==> config.mk <==
export PLATFORM = ihp-sg13g2
export DESIGN_NAME = bitcount_feeder
export DESIGN_NICKNAME = d
export VERILOG_FILES = /design/src/rtl/bitcount_feeder.sv
export SDC_FILE = /design/constraint.sdc
export NUM_CORES = 1
export LEC_CHECK = 0
export BUFFER_PORTS_ARGS = -buffer_cell sg13g2_buf_2
export CAP_MARGIN = 5
export CELL_PAD_IN_SITES_DETAIL_PLACEMENT = 2
export CELL_PAD_IN_SITES_GLOBAL_PLACEMENT = 2
export CORE_ASPECT_RATIO = 0.6
export CORE_MARGIN = 25
export CORE_UTILIZATION = 44
export CTS_CLUSTER_SIZE = 8
export DETAILED_ROUTE_END_ITERATION = 6
export MAX_ROUTING_LAYER = Metal4
export PLACE_DENSITY_LB_ADDON = 0.05
export SLEW_MARGIN = 20
export SYNTH_ARGS = -nofsm -noshare
export SYNTH_HDL_FRONTEND = slang
export SYNTH_SLANG_ARGS = --single-unit
==> constraint.sdc <==
create_clock -name clk -period 2.9 [get_ports clk]
set_input_delay 0.145 -clock clk [delete_from_list [all_inputs] [get_ports clk]]
set_output_delay 0.145 -clock clk [all_outputs]
set_load 0.01 [all_outputs]
==> src/rtl/bitcount_feeder.sv <==
// Feeds 32-bit words from a small FIFO into a bitcount block and returns word/count pairs with a running total.
// Optional launch timeout and sticky timeout_err output when BITCOUNT_FEEDER_TIMEOUT_EN is defined.
module bitcount_feeder #(
    parameter int unsigned DEPTH = 4
`ifdef BITCOUNT_FEEDER_TIMEOUT_EN
    ,
    parameter int unsigned TIMEOUT_CYCLES = 64
`endif
) (
    input  logic        clk,
    input  logic        rst,
    input  logic [31:0] in_data,
    input  logic        in_valid,
    output logic        in_ready,
    output logic        bc_start,
    output logic [31:0] bc_in,
    input  logic        bc_finish,
    input  logic [31:0] bc_count,
    output logic [31:0] res_word,
    output logic [31:0] res_count,
    output logic        res_valid,
    input  logic        res_ready,
    input  logic        clear_total,
    output logic [31:0] total,
`ifdef BITCOUNT_FEEDER_TIMEOUT_EN
    output logic        timeout_err,
`endif
    output logic        busy
);

    localparam int unsigned DW = 32;
    localparam int unsigned AW = $clog2(DEPTH);
    localparam int unsigned CW = AW + 1;

    typedef enum logic [1:0] {
        ST_IDLE,
        ST_LAUNCH,
        ST_RELEASE,
        ST_OUTPUT
    } state_e;

    state_e          state_q, state_d;
    logic            rel_first_q, rel_first_d;
    logic            bc_start_q, bc_start_d;
    logic [DW-1:0]   bc_in_q, bc_in_d;
    logic            res_valid_q, res_valid_d;
    logic [DW-1:0]   res_word_q, res_word_d;
    logic [DW-1:0]   res_count_q, res_count_d;
    logic [DW-1:0]   total_q, total_d;
    logic            busy_q, busy_d;

    logic [DW-1:0]   mem_q [DEPTH];
    logic [AW-1:0]   wr_ptr_q, wr_ptr_d;
    logic [AW-1:0]   rd_ptr_q, rd_ptr_d;
    logic [CW-1:0]   count_q, count_d;
    logic            full_q, full_d;

    logic            push;
    logic            pop;
    logic            accept;

`ifdef BITCOUNT_FEEDER_TIMEOUT_EN
    localparam int unsigned TW = $clog2(TIMEOUT_CYCLES + 1);
    logic [TW-1:0]   timer_q, timer_d;
    logic            timeout_err_q, timeout_err_d;
`endif

    // Next-state, FIFO bookkeeping and result/total datapath.
    always_comb begin
        state_d     = state_q;
        rel_first_d = 1'b0;
        bc_start_d  = bc_start_q;
        bc_in_d     = bc_in_q;
        res_valid_d = res_valid_q;
        res_word_d  = res_word_q;
        res_count_d = res_count_q;
        push        = in_valid && !full_q;
        pop         = 1'b0;
        accept      = res_valid_q && res_ready;
`ifdef BITCOUNT_FEEDER_TIMEOUT_EN
        timer_d       = (state_q == ST_LAUNCH) ? timer_q + TW'(1) : '0;
        timeout_err_d = timeout_err_q;
`endif

        if (accept) begin
            res_valid_d = 1'b0;
        end
        // Clear wins first so a same-cycle acceptance still lands in the total.
        total_d = clear_total ? '0 : total_q;
        if (accept) begin
            total_d = total_d + res_count_q;
        end

        case (state_q)
            ST_IDLE: begin
                if (count_q != '0) begin
                    pop        = 1'b1;
                    bc_in_d    = mem_q[rd_ptr_q];
                    bc_start_d = 1'b1;
                    state_d    = ST_LAUNCH;
                end
            end
            ST_LAUNCH: begin
                if (bc_finish) begin
                    res_count_d = bc_count;
                    res_word_d  = bc_in_q;
                    res_valid_d = 1'b1;
                    bc_start_d  = 1'b0;
                    rel_first_d = 1'b1;
                    state_d     = ST_RELEASE;
                end
`ifdef BITCOUNT_FEEDER_TIMEOUT_EN
                else if (timer_q == TW'(TIMEOUT_CYCLES - 1)) begin
                    bc_start_d    = 1'b0;
                    rel_first_d   = 1'b1;
                    timeout_err_d = 1'b1;
                    state_d       = ST_RELEASE;
                end
`endif
            end
            ST_RELEASE: begin
                // First cycle always held so start stays low long enough between jobs.
                if (!rel_first_q && !bc_finish) begin
                    state_d = res_valid_d ? ST_OUTPUT : ST_IDLE;
                end
            end
            ST_OUTPUT: begin
                if (accept) begin
                    state_d = ST_IDLE;
                end
            end
            default: state_d = ST_IDLE;
        endcase

        wr_ptr_d = push ? wr_ptr_q + AW'(1) : wr_ptr_q;
        rd_ptr_d = pop  ? rd_ptr_q + AW'(1) : rd_ptr_q;
        count_d  = count_q + CW'(push) - CW'(pop);
        full_d   = (count_d == CW'(DEPTH));
        busy_d   = (state_d != ST_IDLE) || (count_d != '0);
    end

    always_ff @(posedge clk or negedge rst) begin
        if (!rst) begin
            state_q     <= ST_IDLE;
            rel_first_q <= 1'b0;
            bc_start_q  <= 1'b0;
            bc_in_q     <= '0;
            res_valid_q <= 1'b0;
            res_word_q  <= '0;
            res_count_q <= '0;
            total_q     <= '0;
            busy_q      <= 1'b0;
            wr_ptr_q    <= '0;
            rd_ptr_q    <= '0;
            count_q     <= '0;
            full_q      <= 1'b0;
        end else begin
            state_q     <= state_d;
            rel_first_q <= rel_first_d;
            bc_start_q  <= bc_start_d;
            bc_in_q     <= bc_in_d;
            res_valid_q <= res_valid_d;
            res_word_q  <= res_word_d;
            res_count_q <= res_count_d;
            total_q     <= total_d;
            busy_q      <= busy_d;
            wr_ptr_q    <= wr_ptr_d;
            rd_ptr_q    <= rd_ptr_d;
            count_q     <= count_d;
            full_q      <= full_d;
        end
    end

    always_ff @(posedge clk) begin
        if (push) begin
            mem_q[wr_ptr_q] <= in_data;
        end
    end

`ifdef BITCOUNT_FEEDER_TIMEOUT_EN
    always_ff @(posedge clk or negedge rst) begin
        if (!rst) begin
            timer_q       <= '0;
            timeout_err_q <= 1'b0;
        end else begin
            timer_q       <= timer_d;
            timeout_err_q <= timeout_err_d;
        end
    end

    assign timeout_err = timeout_err_q;
`endif

    assign in_ready  = !full_q;
    assign bc_start  = bc_start_q;
    assign bc_in     = bc_in_q;
    assign res_valid = res_valid_q;
    assign res_word  = res_word_q;
    assign res_count = res_count_q;
    assign total     = total_q;
    assign busy      = busy_q;

endmodule

* Word-level counts from Yosys, hierarchy flattened
Memories as Yosys holds them, arrays and structs flattened. A register that Yosys moved wholly into a read port is not among the register bits.
Index checks and enable logic that the tools add are counted.
** Word-level totals
- Bits in registers :: 110
- Bits in writable memories :: 128
- Memories :: 1
- Word-level logic and storage cells :: 60
- Bits of input ports :: 70
** Cells by class
- Equal/unequal tests :: 6
- $add $sub $neg :: 5
- Multiplexer cells :: 20
- Reductions and logical operators :: 16
** Memory list
- mem_q :: words 4, bits a word 32, read ports 1, clocked after Yosys merged registers in 1, wr ports 1, line 52 : logic [DW-1:0] mem_q [DEPTH];
** Operator list (number)
- two-way mux 32 bit :: 2
- adder 32 bit :: 1
- two-way mux 1 bit :: 11
- two-way mux 2 bit :: 5
- one-hot mux 2 bit (4 select lines) :: 1
- nonzero test 3 bit :: 2
- adder 2 x 1 -> 2 bit (second input constant) :: 2
- == test 2 bit (second input constant) :: 2
- logical NOT 1 bit :: 4
- inequality test 2 bit (second input constant) :: 2
- AND reduction 2 bit :: 2
- nonzero test 2 bit :: 2
- adder 3 x 1 -> 3 bit :: 1
- == test 3 bit (second input constant) :: 1
- logical AND 1 bit :: 3
- AND reduction 3 bit :: 1
- subtractor 3 x 1 -> 3 bit :: 1
- == test 2 x 1 -> 1 bit (second input constant) :: 1
- logical NOT 2 bit :: 1
- one-hot mux 1 bit (2 select lines) :: 1
- logical OR 1 bit :: 1

* Depth between registers and ports, before layout
Gate-level depths: netlist of the first run.
- Word-level depth :: 7
- Gate-level depth with buffers :: 13
- Mapped depth without buffers :: 11

* Least setup slack after synthesis of the first run
OpenSTA, ideal clock, no wires.
- Path kind :: register to register
- Start :: register res_count_q[10] (netlist: res_count[10])
- End :: register total_q[31] (netlist: total[31])
- Required time :: 2.783 ns
- Slack :: 1.109 ns
- Buffers on the path :: 2
- Stages on the path, launching flop included :: 14
- Data arrival time :: 1.674 ns
- Setup time :: 0.117 ns
- Cells stage by stage :: dfrbpq_1 > buf_8 > nor2b_1 > a22oi_1 > o21ai_1 > a221oi_1 > or3_2 > a21oi_2 > o21ai_1 > buf_4 > a221oi_1 > mux2_2 > o21ai_1 > a21o_1
** Between the ends
- Word-level cells in the longest chain between the ends :: 2
** RTL lines
- start: declaration :: line 48 : logic [DW-1:0] res_count_q, res_count_d;
- start signal: assignment :: line 164 : res_count_q <= res_count_d;
- adder 32 bit :: line 91 : total_d = total_d + res_count_q;
- two-way mux 32 bit :: line 90 : if (accept) begin
- named net total_d[31] :: line 49 : logic [DW-1:0] total_q, total_d;
- end signal: assignment :: line 165 : total_q <= total_d;
- end: declaration :: line 49
The timed path passes the listed nets, and every way through them passes these cells.
A chain may end at the register's enable or synchronous reset.

* Final worst setup path of the first run
- Start :: register res_count_q[5] (netlist: res_count[5])
- End :: register total_q[23] (netlist: total[23])
Same word-level chain as after synthesis.

==> impl_metrics.csv, run 1 <==
group,metric,value,unit
run_status,status,"finished clean",
critical_path,worstPathRequired,3040,ps
placed_design,preCtsSetupSlack,494,ps
placed_design,gp_congestion,0.618,
synthesis,ys_seq_area_share,50.7,%
global_route,gr-max-usage-layer,"Metal2",
clock_tree,clkTransAtPathRegs,30,ps
critical_path,crit_slowest_cell,"a221oi_1",
clock_tree,post-cts-setup-buffer-count,0,
route,drt-metal2-wl,33.5,mm
clock_tree,clockBufferDepth,3,
synthesis,yosysUniqueCellTypes,37,
route,drc,0,
global_route,grt_remaining_overflow,0,
critical_path,slowest_delay,400,ps
timing,tightest_slew,789,ps
global_route,grt_start_max_net_pins,9,
route,vias,10600,
placed_design,dp.cells,1665,
critical_path,cp_common_cell,"a221oi_1",
timing,final.setup.worst_slack,546,ps
min_path,hp-start,"bc_count[11]",
route,first_pass_iters,4,
critical_path,startpoint_type,"register",
clock_tree,cts_made_buffers,43,
timing,tns,0,ps
critical_path,crit_arrival,2490,ps
route,ant_nets,0,
timing,rsz0062_at_grt,"no",
global_route,grtUsageTotal,12.7,%
clock_tree,clk_latency,270,ps
job,cap_violations,0,
clock_tree,cts_hold_buf,0,
critical_path,reg2reg_depth,12,
global_route,grt_util_metal4,0,%
min_path,whs_path_depth,2,
critical_path,crit_type,"reg -> reg",
global_route,grt_pass1_wl,94.3,mm
critical_path,cp_max_fo,8,
route,wl,62.4,mm
route,wire_per_inst,36.4,um
timing,post-route-min-period,2350,ps
global_route,use_metal3,15.6,%
route,vias_per_cell,6.20,
power_and_ir_drop,ir_worst_vdd,12500,uV
synthesis,synth_seq_cells,270,
synthesis,synth_area_per_cell,20.1,um^2
placed_design,hpwlAfterDp,48.6,mm
route,drtIter0Drc,400,
synthesis,ys_top_cells_by_area,"dfrbpq_1, mux2_1, mux4_1, o21ai_1, xnor2_1",
finish,n_antenna_cell,0,
global_route,antenna_found_initial,0,
critical_path,r2r_setup_slack,550,ps
clock_tree,cts_tree,"built",
critical_path,timing.rr.end,"total[23]",
timing,maxSlewViolCount,0,
finish,fin_nets,1780,
global_route,grtUsagemetal2,21.8,%
floorplanning,dieArea,0.0870,mm^2
timing,slew-limit-headroom,68.5,%
floorplanning,start_util,44.9,%
timing,hold_violations,0,
timing,drv_fanout,0,
floorplanning,dieWidth,364,um
synthesis,yosysWarnings,1,
clock_tree,cts_htree_levels,3,
synthesis,syn_inst,1302,
critical_path,cp_cell_sequence,"buf_1 -> inv_1 -> a221oi_1 -> o21ai_1 -> a21o_1 -> a221oi_1 -> o21ai_1 -> a22oi_1 -> a221oi_1 -> xor2_1 -> nor2_1 -> xnor2_1",
global_route,grt_pass1_vias,12300,
route,wl_metal3,28.6,mm
route,wl_metal4,241,um
critical_path,cp-end-kind,"register",
clock_tree,cts.sinks,270,
synthesis,yosysTopAreaCell,"dfrbpq_1",
floorplanning,coreArea,0.0581,mm^2
power_and_ir_drop,p_per_area,586,mW/mm^2
synthesis,synth_top_area_share,50.7,%
finish,final_layout_size_suffix_gt1_share,15.8,%
min_path,hold_path.class,"in -> reg",
finish,syn_to_final_growth,18.5,%
floorplanning,dieHeight,239,um
floorplanning,std_cell_rows,49,
power_and_ir_drop,leakage,1870,nW
finish,final_cells,1715,
timing,finalSetupViolations,0,
placed_design,portBuffers,201,
timing,fin_crit_sh,81.2,%
floorplanning,io_pins,202,
timing,fmax,0.425,GHz
clock_tree,clockRootBuffer,"buf_16",
timing,clock_skew,5.78,ps
floorplanning,tapCellCount,0,
clock_tree,cts_resized,0,
critical_path,worstReg2RegStart,"res_count[5]",
synthesis,netlist_area,0.0261,mm^2
min_path,worstHoldEndpoint,"res_count[11]",
power_and_ir_drop,finalPower,18.1,mW
timing,worst_hold_slack,66.3,ps
[worst max-delay path, delay by kind of cell (launching register included)]
kind / cells / cell delay (ps)
AOI/OAI and AO/OA: 7 / 1290
xor gates and xnor gates: 2 / 240
buffers and inverters: 2 / 330
DFF: 1 / 270
and+or+nand+nor: 1 / 90
[sequential cells by signal, summed over array words and instances, names as in the netlist, 3 cells and up]
signal,cells
bc_in,32
res_word,32
total,32
count_q,3
res_count,32
mem_q,128
[metrics by stage]
stage | cell area, um^2 | utilization (%)
floorplan | 27000 | -
detailed placement | 28700 | 49.4
global route | 30900 | 53.2
finish | 30900 | 53.2
global placement | 28700 | 49.4
CTS | 30900 | 53.2
[layout by cell type, fill, tap and decap left out, types with 34 or more instances in the layout]
master,Yosys,routed
a21oi_1,46,46
a22oi_1,34,34
buf_1,54,135
buf_16,0,49
buf_2,29,213
dfrbpq_1,270,270
inv_1,36,36
mux2_1,227,227
nand2_1,76,76
nor2_1,81,81
nor2b_1,47,47
o21ai_1,96,96
tiehi,1,128
xnor2_1,42,42
[logic make-up after synthesis]
logic type	synth area share [%]
xor+xnor	3.45
compound gates	8.70
mux	20.5
flops	50.7
buf+inv	5.53
simple gates	11.1
other cells	0.0278
[layout make-up]
type                            instances  area (um^2)
Inverter                               37          203
Clock buffer                           49         2220
Tie cell                              128          929
Sequential cell                       270        13200
Timing Repair Buffer                  348         2910
Fill cell                            3425        27200
Clock inverter                          1         7.26
Multi-Input combinational cell        882        11400
[worst max-delay path by stage]
stage	startpoint	end	cells past startpoint
after floorplan	res_count[10]	total[31]	13
after global placement	clear_total	total[23]	14
after detailed placement	clear_total	total[23]	14
after CTS	res_count[5]	total[23]	12
after global routing	res_count[2]	total[26]	12
final	res_count[5]	total[23]	12
[report_power, final]
part | total (mW) | internal (mW) | switching, mW
clock | 3.65 | 2.46 | 1.19
sequential | 8.63 | 7.61 | 1.01
combinational | 5.84 | 3.08 | 2.76
total | 18.1 | 13.2 | 4.97
[layer usage]
layer / share of wire, % / vias up
Metal5: 0 / -
Metal4: 0.39 / 0
Metal3: 46 / 46
Metal2: 54 / 5078
Metal1: - / 5513
[synthesized netlist by cell type]
cell,number
nand3b_1,3
xnor2_1,42
buf_1,54
nor3_1,27
nand2b_1,11
and2_1,32
or3_2,1
nand4_1,4
buf_4,11
a221oi_1,21
nor2b_1,47
inv_2,1
a21oi_1,46
or3_1,8
mux2_1,227
a21oi_2,2
a21o_1,22
inv_1,36
tiehi,1
or4_1,1
buf_8,18
nand2_1,76
buf_2,29
o21ai_1,96
or2_2,1
a22oi_1,34
and4_1,2
and3_1,2
nor4_2,2
nor4_1,4
or2_1,11
nor2_1,81
nand3_1,26
mux2_2,1
xor2_1,20
dfrbpq_1,270
mux4_1,32
Note: power is estimated with default switching activity, not from simulation.
==> inputs of run 2 (changes only) <==
--- a/config.mk
+++ b/config.mk
@@ -11,7 +11,7 @@
 export CELL_PAD_IN_SITES_GLOBAL_PLACEMENT = 2
 export CORE_ASPECT_RATIO = 0.6
 export CORE_MARGIN = 25
-export CORE_UTILIZATION = 44
+export CORE_UTILIZATION = 37
 export CTS_CLUSTER_SIZE = 8
 export DETAILED_ROUTE_END_ITERATION = 6
 export MAX_ROUTING_LAYER = Metal4
==> constraint.sdc (replaced) <==
create_clock -name clk -period 2.1 [get_ports clk]
set_input_delay 0.105 -clock clk [delete_from_list [all_inputs] [get_ports clk]]
set_output_delay 0.105 -clock clk [all_outputs]
set_load 0.01 [all_outputs]
==> run 2 against run 1 <==
  * The flow now finishes with violations (setup timing)
  * Flip-flop and latch count unchanged
  * First-iteration DRC count shrank 6.8%
  * Clock power grew 39%
  * Clock-buffer cell count unchanged
  * Worst setup slack worse by 560 ps
  * Critical path type unchanged
==> impl_metrics.csv, run 2 (synthesis gave the netlist of run 1 again) <==
group,metric,value,unit
timing,tightest_slew,589,ps
finish,register_area,0.0133,mm^2
floorplanning,dieArea,0.100,mm^2
global_route,grtUsageTotal,11.2,%
critical_path,cp_cell_sequence,"buf_8 -> nor2_2 -> o21ai_1 -> buf_1 -> buf_1 -> buf_1 -> buf_1 -> buf_1 -> buf_1 -> buf_1 -> buf_1 -> buf_1 -> buf_1 -> buf_1 -> buf_1 -> a22oi_1 -> o21ai_1 -> xor2_1 -> nand2_1 -> xnor2_1",
route,wl,63.9,mm
global_route,grt_remaining_overflow,0,
critical_path,cp-end-kind,"register",
route,vias,11000,
timing,hold_violations,0,
timing,rsz0062_at_grt,"yes",
finish,final_cells,1847,
run_status,violations,"setup timing",
floorplanning,dieHeight,256,um
run_status,status,"complete, but fails checks",
critical_path,slowest_delay,230,ps
floorplanning,dieWidth,393,um
floorplanning,std_cell_rows,54,
critical_path,startpoint_type,"register",
power_and_ir_drop,leakage,2520,nW
global_route,grt_pass1_wl,95.2,mm
job,cap_violations,0,
finish,final_layout_size_suffix_gt1_share,19.0,%
power_and_ir_drop,p_per_area,784,mW/mm^2
timing,clock_skew,7.34,ps
floorplanning,io_pins,202,
global_route,grt_pass1_vias,12600,
route,drc,0,
clock_tree,cts_made_buffers,43,
route,ant_nets,0,
critical_path,cp_common_cell,"buf_1",
critical_path,crit_arrival,2270,ps
global_route,grt_start_max_net_pins,9,
timing,finalSetupViolations,1,
floorplanning,start_util,37.4,%
critical_path,crit_slowest_cell,"dfrbpq_2",
min_path,hold_path.class,"in -> reg",
placed_design,gp_congestion,0.625,
clock_tree,clockRootBuffer,"buf_16",
finish,final_common_cell,"dfrbpq_1",
finish,multi_input_area,0.0115,mm^2
route,wire_per_inst,34.6,um
clock_tree,clk_latency,270,ps
critical_path,crit_type,"reg -> reg",
finish,syn_to_final_growth,24.7,%
clock_tree,cts_htree_levels,3,
timing,slew-limit-headroom,76.5,%
global_route,antenna_found_initial,0,
timing,fmax,0.472,GHz
finish,n_antenna_cell,0,
clock_tree,cts.sinks,270,
critical_path,worstPathRequired,2250,ps
finish,num-fill-cells,4327,
finish,fin_nets,1912,
clock_tree,cts_tree,"built",
route,vias_per_cell,5.94,
timing,drv_fanout,0,
power_and_ir_drop,ir_worst_vdd,7580,uV
clock_tree,clockBufferDepth,3,
timing,maxSlewViolCount,0,
placed_design,preCtsSetupSlack,-66.8,ps
critical_path,cp_max_fo,7,
placed_design,dp.cells,1717,
finish,final_cell_mix,"dfrbpq_1, buf_2, mux2_1, buf_1, tiehi",
route,first_pass_iters,4,
placed_design,portBuffers,201,
route,drtIter0Drc,373,
floorplanning,coreArea,0.0699,mm^2
timing,tns,-17.2,ps
finish,fin_util,46.6,%
timing,fin_crit_sh,101,%
finish,largest_register_ffs,128,
finish,top_register,"mem_q",
timing,post-route-min-period,2120,ps
timing,final.setup.worst_slack,-17.2,ps
clock_tree,clkTransAtPathRegs,30,ps
placed_design,hpwlAfterDp,49.5,mm
floorplanning,tapCellCount,0,
-- run 2: cell count changes in the layout (fill, tap and decap cells not counted), sizes merged --
| cell | before | now |
|---|---|---|
| buf | 397 | 497 |
| dlygate4sd3 | 0 | 32 |
-- run 2: final timing paths --
check                                      to  cells past startpoint    startpoint  slack, ps
worst max-delay path                total[11]                     20  res_count[8]        -20
worst min-delay path            res_count[19]                      2  bc_count[19]         40
worst max register to register      total[11]                     20  res_count[8]        -20
worst min register to register    wr_ptr_q[0]                      1   wr_ptr_q[0]        310
max in group asynchronous            bc_in[7]                      4           rst       1290
min in group asynchronous            total[8]                      1           rst        170
-- run 2: layout make-up --
class	instances	area share, %
sequential	270	40.8
multi-input combinational	882	35.3
timing repair buffer	480	13.6
clock buffer	49	6.83
tie	128	2.85
inverter	37	0.630
clock inverter	1	0.0223
-- run 2: routing by layer --
metal   share of wire [%]  vias to the layer above  wire (um)  GRT usage [%]
Metal2                 51                     5143      32700           18.2
Metal3                 48                       34      31000           14.5
Metal5                  0                        -          0              -
Metal1                  -                     5792          -              -
Metal4               0.43                        0        273              0
-- run 2: critical path, delay by kind of cell, from the launching register on --
kind                      cells  cell delay, ps
buffers and inverters        13            1000
DFF                           1             230
and+or+nand+nor               2             120
xor gates and xnor gates      2             250
AOI/OAI and AO/OA             3             400
-- run 2: per-stage QoR --
| step | hold slack, ps | instance area [um^2] | power (mW) |
|---|---|---|---|
| floorplan | 202 | 27000 | 17.5 |
| global placement | 296 | 29300 | 20.1 |
| detailed placement | 299 | 29300 | 20.3 |
| CTS | 0.486 | 32100 | 25.5 |
| global route | 0.562 | 32500 | 26.9 |
| finish | 38.1 | 32500 | 25.5 |
-- run 2: report_power, final --
part	internal (mW)	switching [mW]	total (mW)
clock	3.39	1.66	5.06
combinational	4.61	3.90	8.51
sequential	10.6	1.38	11.9
total	18.6	6.95	25.5
-- run 2: what timing repair did --
| item | 4_1_cts | 5_1_grt |
|---|---|---|
| endpoints found under the hold margin | 35 | 3 |
| hold buffers | 29 | 3 |
| setup buffers | 13 | 35 |
| gates resized for setup | 10 | 40 |
| setup endpoints to repair | 4 | 15 |
| pin swaps | 4 | 37 |
==> inputs of run 3 (changes only) <==
--- a/config.mk
+++ b/config.mk
@@ -14,6 +14,7 @@
 export CORE_UTILIZATION = 37
 export CTS_CLUSTER_SIZE = 8
 export DETAILED_ROUTE_END_ITERATION = 6
+export HOLD_SLACK_MARGIN = 0.05
 export MAX_ROUTING_LAYER = Metal4
 export PLACE_DENSITY_LB_ADDON = 0.05
 export SLEW_MARGIN = 20
==> run 3 against run 2 <==
  * The flow still finishes with violations (setup timing)
  * Total power up 0.48%
  * Die area unchanged
  * Largest cell class unchanged
  * Worst setup slack better by 4.5 ps
  * Flip-flop and latch count stayed put
  * Sequential share of layout area down 0.73 points
==> impl_metrics.csv, run 3 (synthesis gave the netlist of run 1 again) <==
group,metric,value,unit
route,vias,11100,
finish,n_antenna_cell,0,
floorplanning,tapCellCount,0,
finish,final_layout_size_suffix_gt1_share,19.0,%
route,wl,64.3,mm
critical_path,crit_arrival,2260,ps
timing,slew-limit-headroom,76.5,%
floorplanning,dieWidth,393,um
power_and_ir_drop,swShare,27.3,%
finish,num-fill-cells,4296,
clock_tree,clkTransAtPathRegs,20,ps
finish,multi_input_area,0.0115,mm^2
clock_tree,cts_made_buffers,43,
placed_design,preCtsSetupSlack,-66.8,ps
floorplanning,std_cell_rows,54,
timing,rsz0062_at_grt,"yes",
floorplanning,start_util,37.4,%
power_and_ir_drop,ir_worst_vdd,7530,uV
route,drc,0,
finish,final_cell_mix,"dfrbpq_1, buf_2, mux2_1, buf_1, tiehi",
power_and_ir_drop,finalPower,25.6,mW
finish,top_register,"mem_q",
route,wire_per_inst,34.2,um
route,ant_nets,0,
power_and_ir_drop,leakage,2490,nW
finish,fin_area,0.0331,mm^2
critical_path,cp_cell_sequence,"buf_8 -> nor2_2 -> o21ai_1 -> buf_1 -> buf_1 -> buf_1 -> buf_1 -> buf_1 -> buf_1 -> buf_1 -> buf_1 -> buf_1 -> buf_1 -> buf_1 -> buf_1 -> a22oi_1 -> o21ai_1 -> xor2_1 -> nand2_1 -> xnor2_1",
global_route,grt_pass1_vias,12700,
route,vias_per_cell,5.90,
power_and_ir_drop,combPwrFrac,33.6,%
timing,tightest_slew,590,ps
clock_tree,cts.sinks,270,
critical_path,critPathBufInv,13,
placed_design,hpwlAfterDp,49.5,mm
global_route,grt_remaining_overflow,0,
global_route,grt_pass1_wl,96.3,mm
placed_design,dp.cells,1717,
timing,maxSlewViolCount,0,
clock_tree,clockBufferDepth,3,
floorplanning,coreArea,0.0699,mm^2
finish,fin_nets,1947,
critical_path,cp_top_family,"buffers and inverters",
finish,syn_to_final_growth,27.0,%
clock_tree,cts_tree,"built",
critical_path,crit_slowest_cell,"dfrbpq_2",
timing,hold_violations,0,
critical_path,cp_max_fo,7,
critical_path,crit_type,"reg -> reg",
route,first_pass_iters,4,
timing,finalSetupViolations,1,
global_route,grt_start_max_net_pins,9,
floorplanning,dieArea,0.100,mm^2
power_and_ir_drop,p_int,18.6,mW
power_and_ir_drop,p_per_area,773,mW/mm^2
timing,clock_skew,7.32,ps
power_and_ir_drop,p_sw,7.00,mW
clock_tree,cts_htree_levels,3,
min_path,hold_path.class,"in -> reg",
run_status,violations,"setup timing",
timing,worst_hold_slack,87.5,ps
global_route,grtUsageTotal,11.3,%
timing,post-route-min-period,2110,ps
placed_design,gp_congestion,0.625,
critical_path,startpoint_type,"register",
clock_tree,clockRootBuffer,"buf_16",
critical_path,cp-end-kind,"register",
finish,final_common_cell,"dfrbpq_1",
placed_design,dpl_cell_area,0.0293,mm^2
critical_path,slowest_delay,230,ps
timing,fmax,0.473,GHz
clock_tree,clk_latency,270,ps
job,cap_violations,0,
finish,final_cells,1882,
timing,drv_fanout,0,
route,drtIter0Drc,417,
power_and_ir_drop,pwr-share-clk,19.8,%
floorplanning,dieHeight,256,um
placed_design,portBuffers,201,
run_status,status,"complete, but fails checks",
power_and_ir_drop,seqPwrFrac,46.6,%
timing,fin_crit_sh,101,%
floorplanning,io_pins,202,
critical_path,cp_common_cell,"buf_1",
finish,register_area,0.0133,mm^2
global_route,antenna_found_initial,0,
critical_path,worstPathRequired,2250,ps
timing,final.setup.worst_slack,-12.7,ps
finish,largest_register_ffs,128,
## run 3: cell count changes in the layout (fill, tap and decap cells not counted), moves of 2 or more
cell | previous run | this run
dlygate4sd3_1 | 32 | 65
buf_8 | 10 | 12
dfrbpq_2 | 21 | 23
dfrbpq_1 | 249 | 247
## run 3: layer usage
| metal | GRT usage (%) | routed length, um |
|---|---|---|
| Metal4 | 0 | 298 |
| Metal5 | - | 0 |
| Metal2 | 18.4 | 33000 |
| Metal3 | 14.6 | 31000 |
## run 3: path summary, 6_finish.rpt
kind | startpoint | slack [ps] | cells past startpoint | endpoint
max in group asynchronous | rst | 1290 | 4 | bc_in[7]
min in group asynchronous | rst | 180 | 1 | total[8]
max | res_count[8] | -10 | 20 | total[11]
max reg2reg | res_count[8] | -10 | 20 | total[11]
min | res_ready | 90 | 3 | res_valid
min reg2reg | wr_ptr_q[0] | 310 | 1 | wr_ptr_q[0]
## run 3: layout make-up
| class | count | area share (%) |
|---|---|---|
| Multi-Input combinational cell | 882 | 34.7 |
| Timing Repair Buffer | 515 | 15.1 |
| Inverter | 37 | 0.619 |
| Sequential cell | 270 | 40.0 |
| Clock inverter | 1 | 0.0219 |
| Tie cell | 128 | 2.80 |
| Clock buffer | 49 | 6.71 |
## run 3: per-stage QoR
| step | TNS, ps | util (%) |
|---|---|---|
| 2_1_floorplan | 0 | - |
| 3_3_place_gp | -51.1 | 41.9 |
| 5_1_grt | -692 | 47.4 |
| 4_1_cts | 0 | 46.8 |
| 6_report | -12.7 | 47.4 |
| 3_5_place_dp | -145 | 41.9 |
## run 3: tightest hold or removal path, cell delays in order
cell and delay [ps]:
buf_2 60, nor2b_1 60, nand2b_1 80
## run 3: what timing repair did
action / in CTS / in global routing
hold buffers: 65 / 0
endpoints found under the hold margin: 162 / 0
resized for setup: 10 / 46
setup buffers: 13 / 37
pin swaps: 4 / 37
endpoints found under the setup margin: 4 / 15
## run 3: power groups by stage
stage / sequential (mW) / combinational (mW) / clock [mW]
floorplan: 11.5 / 5.95 / 0
global placement: 11.9 / 8.15 / 0
detailed placement: 12.0 / 8.28 / 0
CTS: 12.0 / 8.48 / 5.13
global route: 12.2 / 9.46 / 5.35
finish: 11.9 / 8.61 / 5.07
